===== config.mk =====
export PLATFORM = asap7
export DESIGN_NAME = change_dispenser
export DESIGN_NICKNAME = d
export VERILOG_FILES = /design/src/rtl/change_dispenser_pkg.sv /design/src/rtl/change_dispenser_coin_stock_counter.sv /design/src/rtl/change_dispenser.sv
export SDC_FILE = /design/constraint.sdc
export NUM_CORES = 1
export LEC_CHECK = 0
export BUFFER_PORTS_ARGS = -buffer_cell BUFx2_ASAP7_75t_R
export CORE_MARGIN = 1.5
export CORE_UTILIZATION = 32
export CORNER = TC
export DETAILED_ROUTE_END_ITERATION = 7
export PLACE_DENSITY = 0.61
export SETUP_SLACK_MARGIN = 30.0
export SLEW_MARGIN = 20
export SYNTH_ARGS = -nofsm -noshare
export SYNTH_HDL_FRONTEND = slang
export SYNTH_SLANG_ARGS = --single-unit

===== constraint.sdc =====
# times in ps, capacitances in fF
create_clock -name CLK -period 295 [get_ports CLK]
set_clock_uncertainty 5 [all_clocks]
set_input_delay 29.5 -clock CLK [delete_from_list [all_inputs] [get_ports CLK]]
set_output_delay 29.5 -clock CLK [all_outputs]
set_load 3 [all_outputs]

===== src/rtl/change_dispenser_pkg.sv =====
// Shared types and coin constants for the change dispenser.
// Amounts are in half-farthing units: penny = 8, farthing = 2, half-farthing = 1.
package change_dispenser_pkg;

  typedef enum logic [1:0] {NONE, PEN, FA, HFA} coin_t;

  typedef enum logic [2:0] {IDLE, SELECT, PRESENT, GAP, FINISH} state_t;

  localparam int unsigned PEN_VAL = 8;
  localparam int unsigned FA_VAL  = 2;
  localparam int unsigned HFA_VAL = 1;

  function automatic int unsigned coin_value(input coin_t coin);
    case (coin)
      PEN:     coin_value = PEN_VAL;
      FA:      coin_value = FA_VAL;
      HFA:     coin_value = HFA_VAL;
      default: coin_value = 0;
    endcase
  endfunction

  // Greedy choice: largest coin that fits the remainder and is still in stock.
  function automatic coin_t pick_coin(input int unsigned rem, input logic pen_ok,
                                      input logic fa_ok, input logic hfa_ok);
    if (rem >= PEN_VAL && pen_ok)      pick_coin = PEN;
    else if (rem >= FA_VAL && fa_ok)   pick_coin = FA;
    else if (rem >= HFA_VAL && hfa_ok) pick_coin = HFA;
    else                               pick_coin = NONE;
  endfunction

endpackage


===== src/rtl/change_dispenser_coin_stock_counter.sv =====
// Stock counter for one coin type: reloads to its initial value, counts down
// on each dispensed coin and never wraps below zero.
module coin_stock_counter #(
  parameter int WIDTH = 4,
  parameter int INIT  = 15
) (
  input  logic clk,
  input  logic rst,
  input  logic reload,
  input  logic decrement,
  output logic empty
);

  logic [WIDTH-1:0] count;

  always_ff @(posedge clk or posedge rst) begin
    if (rst)
      count <= WIDTH'(INIT);
    else if (reload)
      count <= WIDTH'(INIT);
    else if (decrement && count != '0)
      count <= count - 1'b1;
  end

  assign empty = (count == '0);

endmodule


===== src/rtl/change_dispenser.sv =====
// Change dispenser: pays a loaded amount one coin at a time over a
// request/acknowledge handshake to the ejector, greedy with stock fallback.
module change_dispenser
  import change_dispenser_pkg::*;
#(
  parameter int AMT_W      = 5,
  parameter int STOCK_W    = 4,
  parameter int PEN_STOCK  = 15,
  parameter int FA_STOCK   = 15,
  parameter int HFA_STOCK  = 15,
  parameter int GAP_CYCLES = 2
) (
  input  logic             CLK,
  input  logic             RES,
  input  logic             Load,
  input  logic [AMT_W-1:0] Amount,
  input  logic             Refill,
  input  logic             Eject_ack,
  output logic             Ready,
  output logic             Pen_out,
  output logic             Fa_out,
  output logic             HFa_out,
  output logic             Done,
  output logic             Short,
  output logic [AMT_W-1:0] Remaining
);

  localparam int GAP_W = (GAP_CYCLES > 2) ? $clog2(GAP_CYCLES) : 1;
  localparam logic [GAP_W-1:0] GAP_LAST = GAP_W'((GAP_CYCLES > 0) ? GAP_CYCLES - 1 : 0);

  state_t           state, next_state;
  coin_t            coin_reg, sel;
  logic [GAP_W-1:0] gap_cnt;
  logic [AMT_W-1:0] rem_after;
  logic             pen_empty, fa_empty, hfa_empty;
  logic             reload, paid;

  assign reload    = (state == IDLE) && Refill;
  assign paid      = (state == PRESENT) && Eject_ack;
  assign rem_after = Remaining - AMT_W'(coin_value(coin_reg));
  assign sel       = pick_coin(32'(Remaining), !pen_empty, !fa_empty, !hfa_empty);

  coin_stock_counter #(.WIDTH(STOCK_W), .INIT(PEN_STOCK)) pen_stock (
    .clk(CLK), .rst(RES), .reload(reload),
    .decrement(paid && coin_reg == PEN), .empty(pen_empty)
  );

  coin_stock_counter #(.WIDTH(STOCK_W), .INIT(FA_STOCK)) fa_stock (
    .clk(CLK), .rst(RES), .reload(reload),
    .decrement(paid && coin_reg == FA), .empty(fa_empty)
  );

  coin_stock_counter #(.WIDTH(STOCK_W), .INIT(HFA_STOCK)) hfa_stock (
    .clk(CLK), .rst(RES), .reload(reload),
    .decrement(paid && coin_reg == HFA), .empty(hfa_empty)
  );

  always_ff @(posedge CLK or posedge RES) begin
    if (RES)
      state <= IDLE;
    else
      state <= next_state;
  end

  always_comb begin
    next_state = state;
    case (state)
      IDLE:    if (Load) next_state = (Amount == '0) ? FINISH : SELECT;
      SELECT:  next_state = (sel != NONE) ? PRESENT : FINISH;
      PRESENT: begin
        if (Eject_ack) begin
          if (rem_after == '0)     next_state = FINISH;
          else if (GAP_CYCLES > 0) next_state = GAP;
          else                     next_state = SELECT;
        end
      end
      GAP:     if (gap_cnt == GAP_LAST) next_state = SELECT;
      FINISH:  next_state = IDLE;
      default: next_state = IDLE;
    endcase
  end

  // Done and Short share FINISH; the leftover remainder tells them apart.
  always_comb begin
    Ready = 1'b0;
    Done  = 1'b0;
    Short = 1'b0;
    case (state)
      IDLE:    Ready = 1'b1;
      FINISH: begin
        Done  = (Remaining == '0);
        Short = (Remaining != '0);
      end
      default: ;
    endcase
  end

  always_ff @(posedge CLK or posedge RES) begin
    if (RES) begin
      Remaining <= '0;
      Pen_out   <= 1'b0;
      Fa_out    <= 1'b0;
      HFa_out   <= 1'b0;
    end else begin
      if (state == IDLE && Load)
        Remaining <= Amount;
      else if (paid)
        Remaining <= rem_after;

      if (state == SELECT) begin
        Pen_out <= (sel == PEN);
        Fa_out  <= (sel == FA);
        HFa_out <= (sel == HFA);
      end else if (paid) begin
        Pen_out <= 1'b0;
        Fa_out  <= 1'b0;
        HFa_out <= 1'b0;
      end
    end
  end

  always_ff @(posedge CLK) begin
    if (state == SELECT)
      coin_reg <= sel;
    gap_cnt <= (state == GAP) ? gap_cnt + 1'b1 : '0;
  end

endmodule


==> flow_metrics.tcl, run 1 <==
set metrics [dict create \
    status "complete, but fails checks" \
    failed_checks "negative setup slack" \
    clkTransAtPathRegs_ps 47 \
    cap_violations 0 \
    slew_headroom_pct 45.3 \
    die_w_um 11.6 \
    clockBufferDepth 2 \
    report.final.slew_viol_count 0 \
    p_per_area_nw_per_um2 19600 \
    layout_setup_ws_ps -21.7 \
    worstPathArrival_ps 349 \
    portBuffers 20 \
    leakagePower_nw 24.8 \
    fmax_ghz 3.16 \
    final_common_cell "BUFx3" \
    cts_tree "done" \
    gp_congestion 0.507 \
    routed-wl-m4_um 34 \
    r2r-start "coin_reg[1]$_DFFE_PP_" \
    path_delay_family "compound AO/OA/AOI/OAI gates" \
    dieArea_um2 134 \
    worst-setup-path-type "reg2reg" \
    syn_area_per_cell_um2 0.137 \
    synth_area_leaders "DFFASRHQNx1 37%, NAND2x1 5.5%, AO21x1 4.4%, INVx1 4.4%, XNOR2x2 4.1%" \
    fin_nets 258 \
    critPathRequiredTime_ps 327 \
    yosys.area.top_type "DFFASRHQNx1" \
    ir_drop_v 0.00434 \
    drive_above_1_share_pct 39.8 \
    hold_path.class "in2reg" \
    hp-start "Amount[0]" \
    multi_input_area_um2 12.9 \
    numCtsBuffers 3 \
    drc_errors 0 \
    ioPinCount 21 \
    insertion_delay_ps 52 \
    antenna_cells 0 \
    critPathLaunchType "flop" \
    cts_num_sinks 26 \
    initial_core_util_pct 33.1 \
    crit_fanout 3 \
    drt_iter0_drc 20 \
    die_h_um 11.6 \
    hold_violations 0 \
    path_buf_inv 1 \
    rsz0062_at_grt "yes" \
    finalPower_mw 0.612 \
    num-fill-cells 374 \
    vias 1822 \
    drtAntennaViolNets 0 \
    synth_area_um2 23.6 \
    dpl_cell_area_um2 28.7 \
    worstPathCellList "INVx1 > AND2x2 > FAx1 > XNOR2x2 > OA211x2 > OA21x2 > OR3x1 > AOI21x1" \
    synth-async-reset-ratio_pct 88.5 \
    ys_ff_latch 26 \
    setup.worst_path.end_class "flop" \
    core_um2 71.4 \
    grt_pass1_wl_um 778 \
    yosys_most_used_dff "DFFASRHQNx1" \
    setup_viol 3 \
    wl_um 491 \
    fin_crit_sh_pct 107 \
    num_rows 31 \
    track_usage_pct 4.35 \
    ctsHtreeMaxLevel 1 \
    syn2layout_area_growth_pct 31.7 \
    wl_m3_um 248 \
    critPathSlowestCell "DFFHQNx1" \
    seq_area_um2 9.59 \
    tightest_slew_ps 175 \
    dp_hpwl_um 367 \
    yosysSeqAreaShare_pct 40.6 \
    wl_m2_um 192 \
    layout_common_cells "34 x BUFx3, 23 x DFFASRHQNx1, 23 x TIEHIx1, 23 x INVx1, 22 x BUFx2" \
    grt_max_degree 17 \
    largest_register_ffs 5 \
    design_area_um2 31.2 \
    grt_pass1_vias 1625 \
    wl_per_cell_um 1.59 \
    synth_warnings 1 \
    vias_per_cell 5.92 \
    syn_inst 172 \
    cts-root-buf "BUFx2" \
    max_stage_delay_ps 69 \
    overflow 0 \
    largest-register "Remaining" \
    drt_first_pass_iters 3 \
    crit_path_start "coin_reg[1]$_DFFE_PP_" \
    fin_crit_ps 317 \
    synth_top_area_share_pct 36.9 \
    ys_types 36 \
]
## tightest hold or removal path, stage by stage
cell     delay (ps)
BUFx2            16
INVx1             8
AO32x1           21
AOI21x1           8
## layout make-up
cell class | instances | share of cell area, %
multi-input combinational | 114 | 41.3
sequential | 26 | 30.8
timing repair buffer | 53 | 14.0
tap | 62 | 5.80
inverter | 26 | 3.93
tie | 23 | 3.23
clock buffer | 3 | 0.702
clock inverter | 1 | 0.234
## synth_stat cells, types with 3 or more instances
master	n
AND2x2	7
AND3x1	9
AND3x2	4
AND4x1	7
AO21x1	12
AO32x1	8
AOI21x1	5
DFFASRHQNx1	23
DFFHQNx1	3
INVx1	24
NAND2x1	15
NOR2x1	8
OA21x2	3
OAI21x1	3
OR3x1	6
XNOR2x2	6
XOR2x1	3
## routing by layer
layer	track usage, %	vias to the layer above	part of all wire, %
M1	-	705	-
M2	9.95	1011	39
M3	8.71	89	51
M4	1.26	17	6.9
M5	1.18	0	3.1
M6	0	0	0
M7	0	-	0
## through the flow
stage | util [%] | setup slack (ps) | TNS (ps) | instances | hold slack (ps)
final | 43.6 | -21.7 | -48.7 | 308 | 2.96
after global routing | 43.6 | -29.1 | -80.1 | 308 | 0.278
after CTS | 42.6 | -16.4 | -33.2 | 302 | 1.38
after detailed placement | 40.1 | -18.5 | -36.3 | 286 | 50.8
after global placement | 40.1 | -15.8 | -28.7 | 286 | 50.5
after floorplan | - | -43.1 | -110 | 194 | 33.7
## what timing repair did
item                       4_1_cts  5_1_grt
hold buffers                     1        1
hold endpoints to repair         1        2
gates cloned                     1        0
setup buffers                   10        5
setup endpoints to repair       20       12
gates resized for setup         11        4
pin swaps                        8        5
## where the power goes
part           internal [mW]  leakage (nW)  total [mW]  switching, mW
Clock                 0.0121         0.281      0.0451         0.0330
Sequential             0.155          5.04       0.188         0.0330
Combinational          0.197          19.5       0.379          0.182
## cell families after synthesis
logic type / after synthesis / share of synthesized area (%)
other: 1 / 0.185
adders and majority gates: 2 / 1.42
AOI/OAI and AO/OA: 37 / 17.6
and+or+nand+nor: 63 / 25.0
buffers and inverters: 32 / 7.64
xor gates and xnor gates: 11 / 7.64
DFF: 26 / 40.6
## worst paths after layout
check / end / slack [ps] / cells past startpoint
worst max-delay path: state[0]$_DFFE_PP0P_ / -22 / 8
worst min-delay path: Remaining[0]$_DFFE_PP0P_ / 3 / 4
worst max register to register: state[0]$_DFFE_PP0P_ / -22 / 8
worst min register to register: gap_cnt$_SDFF_PN0_ / 50 / 1
max in group asynchronous: state[0]$_DFFE_PP0P_ / 188 / 3
min in group asynchronous: HFa_out$_DFFE_PP0P_ / 7 / 2
(Power assumes the default switching activity.)
==> run 2, diff against run 1 <==
--- a/config.mk
+++ b/config.mk
@@ -5,7 +5,7 @@
 export SDC_FILE = /design/constraint.sdc
 export NUM_CORES = 1
 export LEC_CHECK = 0
-export BUFFER_PORTS_ARGS = -buffer_cell BUFx2_ASAP7_75t_R
+export BUFFER_PORTS_ARGS = -buffer_cell BUFx3_ASAP7_75t_R
 export CORE_MARGIN = 1.5
 export CORE_UTILIZATION = 32
 export CORNER = TC
==> flow_metrics.tcl, run 2 (synthesis results as in run 1) <==
set metrics [dict create \
    hold_path.class "in2async" \
    gp_congestion 0.511 \
    grt_pass1_wl_um 800 \
    cts_num_sinks 26 \
    overflow 0 \
    final_util_pct 44.7 \
    fmax_ghz 3.19 \
    dieArea_um2 134 \
    wl_per_cell_um 1.56 \
    ir_drop_v 0.00547 \
    cap_violations 0 \
    core_um2 71.4 \
    worstPathCellList "NOR2x1 > AND2x2 > FAx1 > XNOR2x2 > OA211x2 > OA21x2 > OA211x2 > AOI21x1" \
    r2r-start "coin_reg[1]$_DFFE_PP_" \
    layout_setup_ws_ps -18.1 \
    largest_register_ffs 5 \
    critPathRequiredTime_ps 330 \
    drc_errors 0 \
    path_delay_family "compound AO/OA/AOI/OAI gates" \
    track_usage_pct 4.45 \
    crit_path_start "coin_reg[1]$_DFFE_PP_" \
    leakagePower_nw 26.4 \
    vias_per_cell 5.79 \
    rsz0062_at_grt "yes" \
    setup_viol 4 \
    worstPathArrival_ps 348 \
    tightest_slew_ps 172 \
    failed_checks "negative setup slack" \
    drt_first_pass_iters 4 \
    insertion_delay_ps 52 \
    ioPinCount 21 \
    fin_nets 259 \
    wl_um 483 \
    hold_violations 0 \
    cts-root-buf "BUFx2" \
    crit_fanout 3 \
    clockBufferDepth 2 \
    setup.worst_path.end_class "flop" \
    initial_core_util_pct 33.1 \
    worst-setup-path-type "reg2reg" \
    critPathLaunchType "flop" \
    p_per_area_nw_per_um2 19400 \
    die_h_um 11.6 \
    wl_m2_um 184 \
    wl_m3_um 251 \
    num_rows 31 \
    syn2layout_area_growth_pct 34.9 \
    routed-wl-m4_um 31 \
    grt_pass1_vias 1693 \
    vias 1788 \
    portBuffers 20 \
    largest-register "Remaining" \
    fin_crit_sh_pct 106 \
    fin_cells 309 \
    die_w_um 11.6 \
    dp_hpwl_um 365 \
    status "complete, but fails checks" \
    report.final.slew_viol_count 0 \
    numCtsBuffers 3 \
    grt_max_degree 17 \
    path_buf_inv 0 \
    fin_crit_ps 313 \
    critPathSlowestCell "DFFHQNx1" \
    drtAntennaViolNets 0 \
    drt_iter0_drc 14 \
    clkTransAtPathRegs_ps 46 \
    slew_headroom_pct 46.3 \
    antenna_cells 0 \
    max_stage_delay_ps 69 \
    final_common_cell "BUFx3" \
    hold_slack_ps 3.54 \
    placed_cells 288 \
    ctsHtreeMaxLevel 1 \
    layout_common_cells "47 x BUFx3, 23 x DFFASRHQNx1, 23 x TIEHIx1" \
    cts_tree "done" \
    cp_common_cell "OA211x2" \
    drive_above_1_share_pct 41.3 \
]
run 2: worst reg2reg max path, stage by stage (launching register included):
cell and delay [ps]:
DFFHQNx1 69, NOR2x1 21, AND2x2 27, FAx1 30, XNOR2x2 43, OA211x2 34
OA21x2 27, OA211x2 33, AOI21x1 13
run 2: where the power goes:
part | internal (mW) | switching (mW)
logic | 0.203 | 0.184
registers | 0.155 | 0.0304
clock network | 0.0121 | 0.0334
total | 0.370 | 0.248
run 2: final timing paths:
path / end / slack (ps) / depth (start not counted)
min reg2reg: gap_cnt$_SDFF_PN0_ / 50 / 1
max: state[1]$_DFFE_PP0P_ / -18 / 8
min in group CLK: state[1]$_DFFE_PP0P_ / 10 / 4
max reg2reg: state[1]$_DFFE_PP0P_ / -18 / 8
max in group asynchronous: state[0]$_DFFE_PP0P_ / 191 / 3
min: HFa_out$_DFFE_PP0P_ / 4 / 2
run 2: through the flow:
step           setup TNS [ps]  setup WS, ps  power [mW]  cell area [um^2]
2_1_floorplan            -110         -43.1       0.455              24.6
3_3_place_gp            -28.1         -14.5       0.532              29.1
3_5_place_dp            -35.6         -17.0       0.531              29.1
4_1_cts                 -32.7         -15.7       0.603              30.6
5_1_grt                 -71.2         -27.4       0.645              31.9
6_report                -38.0         -18.1       0.619              31.9
run 2: area by class of cell:
| cell class | instances | area (um^2) |
|---|---|---|
| Clock buffer | 3 | 0.219 |
| Inverter | 26 | 1.22 |
| Tap cell | 62 | 1.81 |
| Sequential cell | 26 | 9.59 |
| Tie cell | 23 | 1.01 |
| Multi-Input combinational cell | 113 | 13.1 |
| Timing Repair Buffer | 55 | 4.91 |
| Clock inverter | 1 | 0.0729 |
| Fill cell | 379 | 39.5 |
run 2: layer usage:
layer,vias up,share of wire (%),GRT usage [%]
M7,-,0,0
M6,0,0,0
M5,0,3.1,1.15
M4,15,6.4,1.38
M3,70,52,8.83
M2,998,38,10.3
M1,705,-,-
run 2: timing repair:
item	in CTS	in global routing
setup endpoints to repair	19	20
setup buffers	10	2
pin swaps	11	12
endpoints found under the hold margin	2	3
hold buffers	2	3
gates resized for setup	5	15
==> run 3, diff against run 2 <==
--- a/config.mk
+++ b/config.mk
@@ -5,12 +5,12 @@
 export SDC_FILE = /design/constraint.sdc
 export NUM_CORES = 1
 export LEC_CHECK = 0
-export BUFFER_PORTS_ARGS = -buffer_cell BUFx3_ASAP7_75t_R
 export CORE_MARGIN = 1.5
 export CORE_UTILIZATION = 32
 export CORNER = TC
 export DETAILED_ROUTE_END_ITERATION = 7
-export PLACE_DENSITY = 0.61
+export DONT_BUFFER_PORTS = 1
+export PLACE_DENSITY = 0.58
 export SETUP_SLACK_MARGIN = 30.0
 export SLEW_MARGIN = 20
 export SYNTH_ARGS = -nofsm -noshare
==> constraint.sdc (replaced) <==
# times in ps, capacitances in fF
create_clock -name CLK -period 270 [get_ports CLK]
set_clock_uncertainty 5 [all_clocks]
set_input_delay 27 -clock CLK [delete_from_list [all_inputs] [get_ports CLK]]
set_output_delay 27 -clock CLK [all_outputs]
set_load 3 [all_outputs]
==> flow_metrics.tcl, run 3 (synthesis results as in run 1) <==
set metrics [dict create \
    tightest_slew_ps 117 \
    cts_num_sinks 26 \
    syn2layout_area_growth_pct 37.2 \
    insertion_delay_ps 53 \
    setup.worst_path.end_class "flop" \
    overflow 0 \
    cap_violations 0 \
    routed-wl-m4_um 38 \
    gp_congestion 0.506 \
    grt_pass1_wl_um 808 \
    wl_m2_um 194 \
    grt_pass1_vias 1710 \
    slew_headroom_pct 63.6 \
    worst-setup-path-type "reg2reg" \
    critPathLaunchType "flop" \
    dp_hpwl_um 380 \
    vias 1862 \
    report.final.slew_viol_count 0 \
    drc_errors 0 \
    num_rows 31 \
    worstPathCellList "NOR2x1 > AND2x2 > FAx1 > XNOR2x2 > OA211x2 > OA21x2 > OA211x2 > AOI21x1" \
    fin_crit_ps 317 \
    wl_per_cell_um 1.58 \
    max_stage_delay_ps 73 \
    drtAntennaViolNets 0 \
    antenna_cells 0 \
    crit_fanout 4 \
    path_delay_family "compound AO/OA/AOI/OAI gates" \
    portBuffers 0 \
    leakagePower_nw 27.5 \
    layout_setup_ws_ps -47.2 \
    vias_per_cell 5.89 \
    placed_cells 287 \
    ir_drop_v 0.00395 \
    fin_cells 316 \
    cts-root-buf "BUFx2" \
    die_h_um 11.6 \
    core_um2 71.4 \
    setup_viol 6 \
    rsz0062_at_grt "yes" \
    layout_common_cells "39 x BUFx3, 23 x DFFASRHQNx1, 23 x TIEHIx1" \
    critPathRequiredTime_ps 301 \
    final_common_cell "BUFx3" \
    wl_um 500 \
    dr.max_layer_used "M5" \
    failed_checks "negative setup slack" \
    path_buf_inv 0 \
    ctsHtreeMaxLevel 1 \
    largest_register_ffs 5 \
    fin_nets 266 \
    clkTransAtPathRegs_ps 48 \
    initial_core_util_pct 33.1 \
    p_per_area_nw_per_um2 21200 \
    dieArea_um2 134 \
    fin_crit_sh_pct 117 \
    largest-register "Remaining" \
    status "complete, but fails checks" \
    die_w_um 11.6 \
    hold_violations 0 \
    hold_path.class "in2reg" \
    dp_slack_ps -58.5 \
    drive_above_1_share_pct 42.1 \
    critPathSlowestCell "DFFHQNx1" \
    ioPinCount 21 \
    numCtsBuffers 3 \
    grt_max_degree 16 \
    track_usage_pct 4.55 \
    drt_first_pass_iters 2 \
    cp_common_cell "OA211x2" \
    drt_iter0_drc 16 \
    worstPathArrival_ps 348 \
    clockBufferDepth 2 \
    cts_tree "done" \
    fmax_ghz 3.15 \
    wl_m3_um 252 \
]
-- run 3: changes by cell type in the layout (fill, tap and decap cells not counted), sizes merged --
cell	before	now
BUF	58	65
-- run 3: stage by stage --
step                total power, mW  hold WS [ps]  instance area [um^2]  TNS (ps)  util [%]
detailed placement            0.601          31.3                  29.3      -201      41.0
global placement              0.602          31.2                  29.3      -171      41.0
global route                  0.714          1.22                  32.5      -297      45.4
floorplan                     0.499          31.2                  24.8      -235         -
CTS                           0.689         0.975                  32.4      -194      45.3
finish                        0.688          3.06                  32.5      -183      45.4
-- run 3: where the power goes --
part / leakage, nW / internal [mW] / switching [mW]
Combinational: 22.2 / 0.235 / 0.205
Clock: 0.281 / 0.0132 / 0.0365
Sequential: 5.04 / 0.169 / 0.0304
-- run 3: what timing repair did --
action	in CTS	in global routing
setup endpoints to repair	25	27
endpoints found under the hold margin	18	0
hold buffers	15	0
resized for setup	19	3
pin swaps	17	9
setup buffers	10	0
-- run 3: per-layer routing --
layer  vias up  track usage (%)
M1         719                -
M2        1034             10.1
M3          92             9.46
M4          17             1.29
M5           0             1.12
M6           0                0
M7           -                0
-- run 3: cell type report --
class                      instances  area [um^2]
clock inverter                     1       0.0729
inverter                          26         1.24
tie                               23         1.01
timing repair buffer              62         5.67
multi-input combinational        113         12.8
fill                             359         39.0
clock buffer                       3        0.219
sequential                        26         9.59
tap                               62         1.81
-- run 3: final timing paths --
check                                                    start                             end  slack (ps)  cells after the start
worst max-delay path                     coin_reg[0]$_DFFE_PP_            state[1]$_DFFE_PP0P_         -47                      8
worst min register to register  hfa_stock.count[3]$_DFFE_PP1P_  hfa_stock.count[3]$_DFFE_PP1P_          52                      1
worst max register to register           coin_reg[0]$_DFFE_PP_            state[1]$_DFFE_PP0P_         -47                      8
worst min-delay path                                    Refill  hfa_stock.count[0]$_DFFE_PP1P_           3                      2
max in group asynchronous                                  RES  hfa_stock.count[3]$_DFFE_PP1P_         210                      4
min in group asynchronous                                  RES        Remaining[0]$_DFFE_PP0P_           4                      4
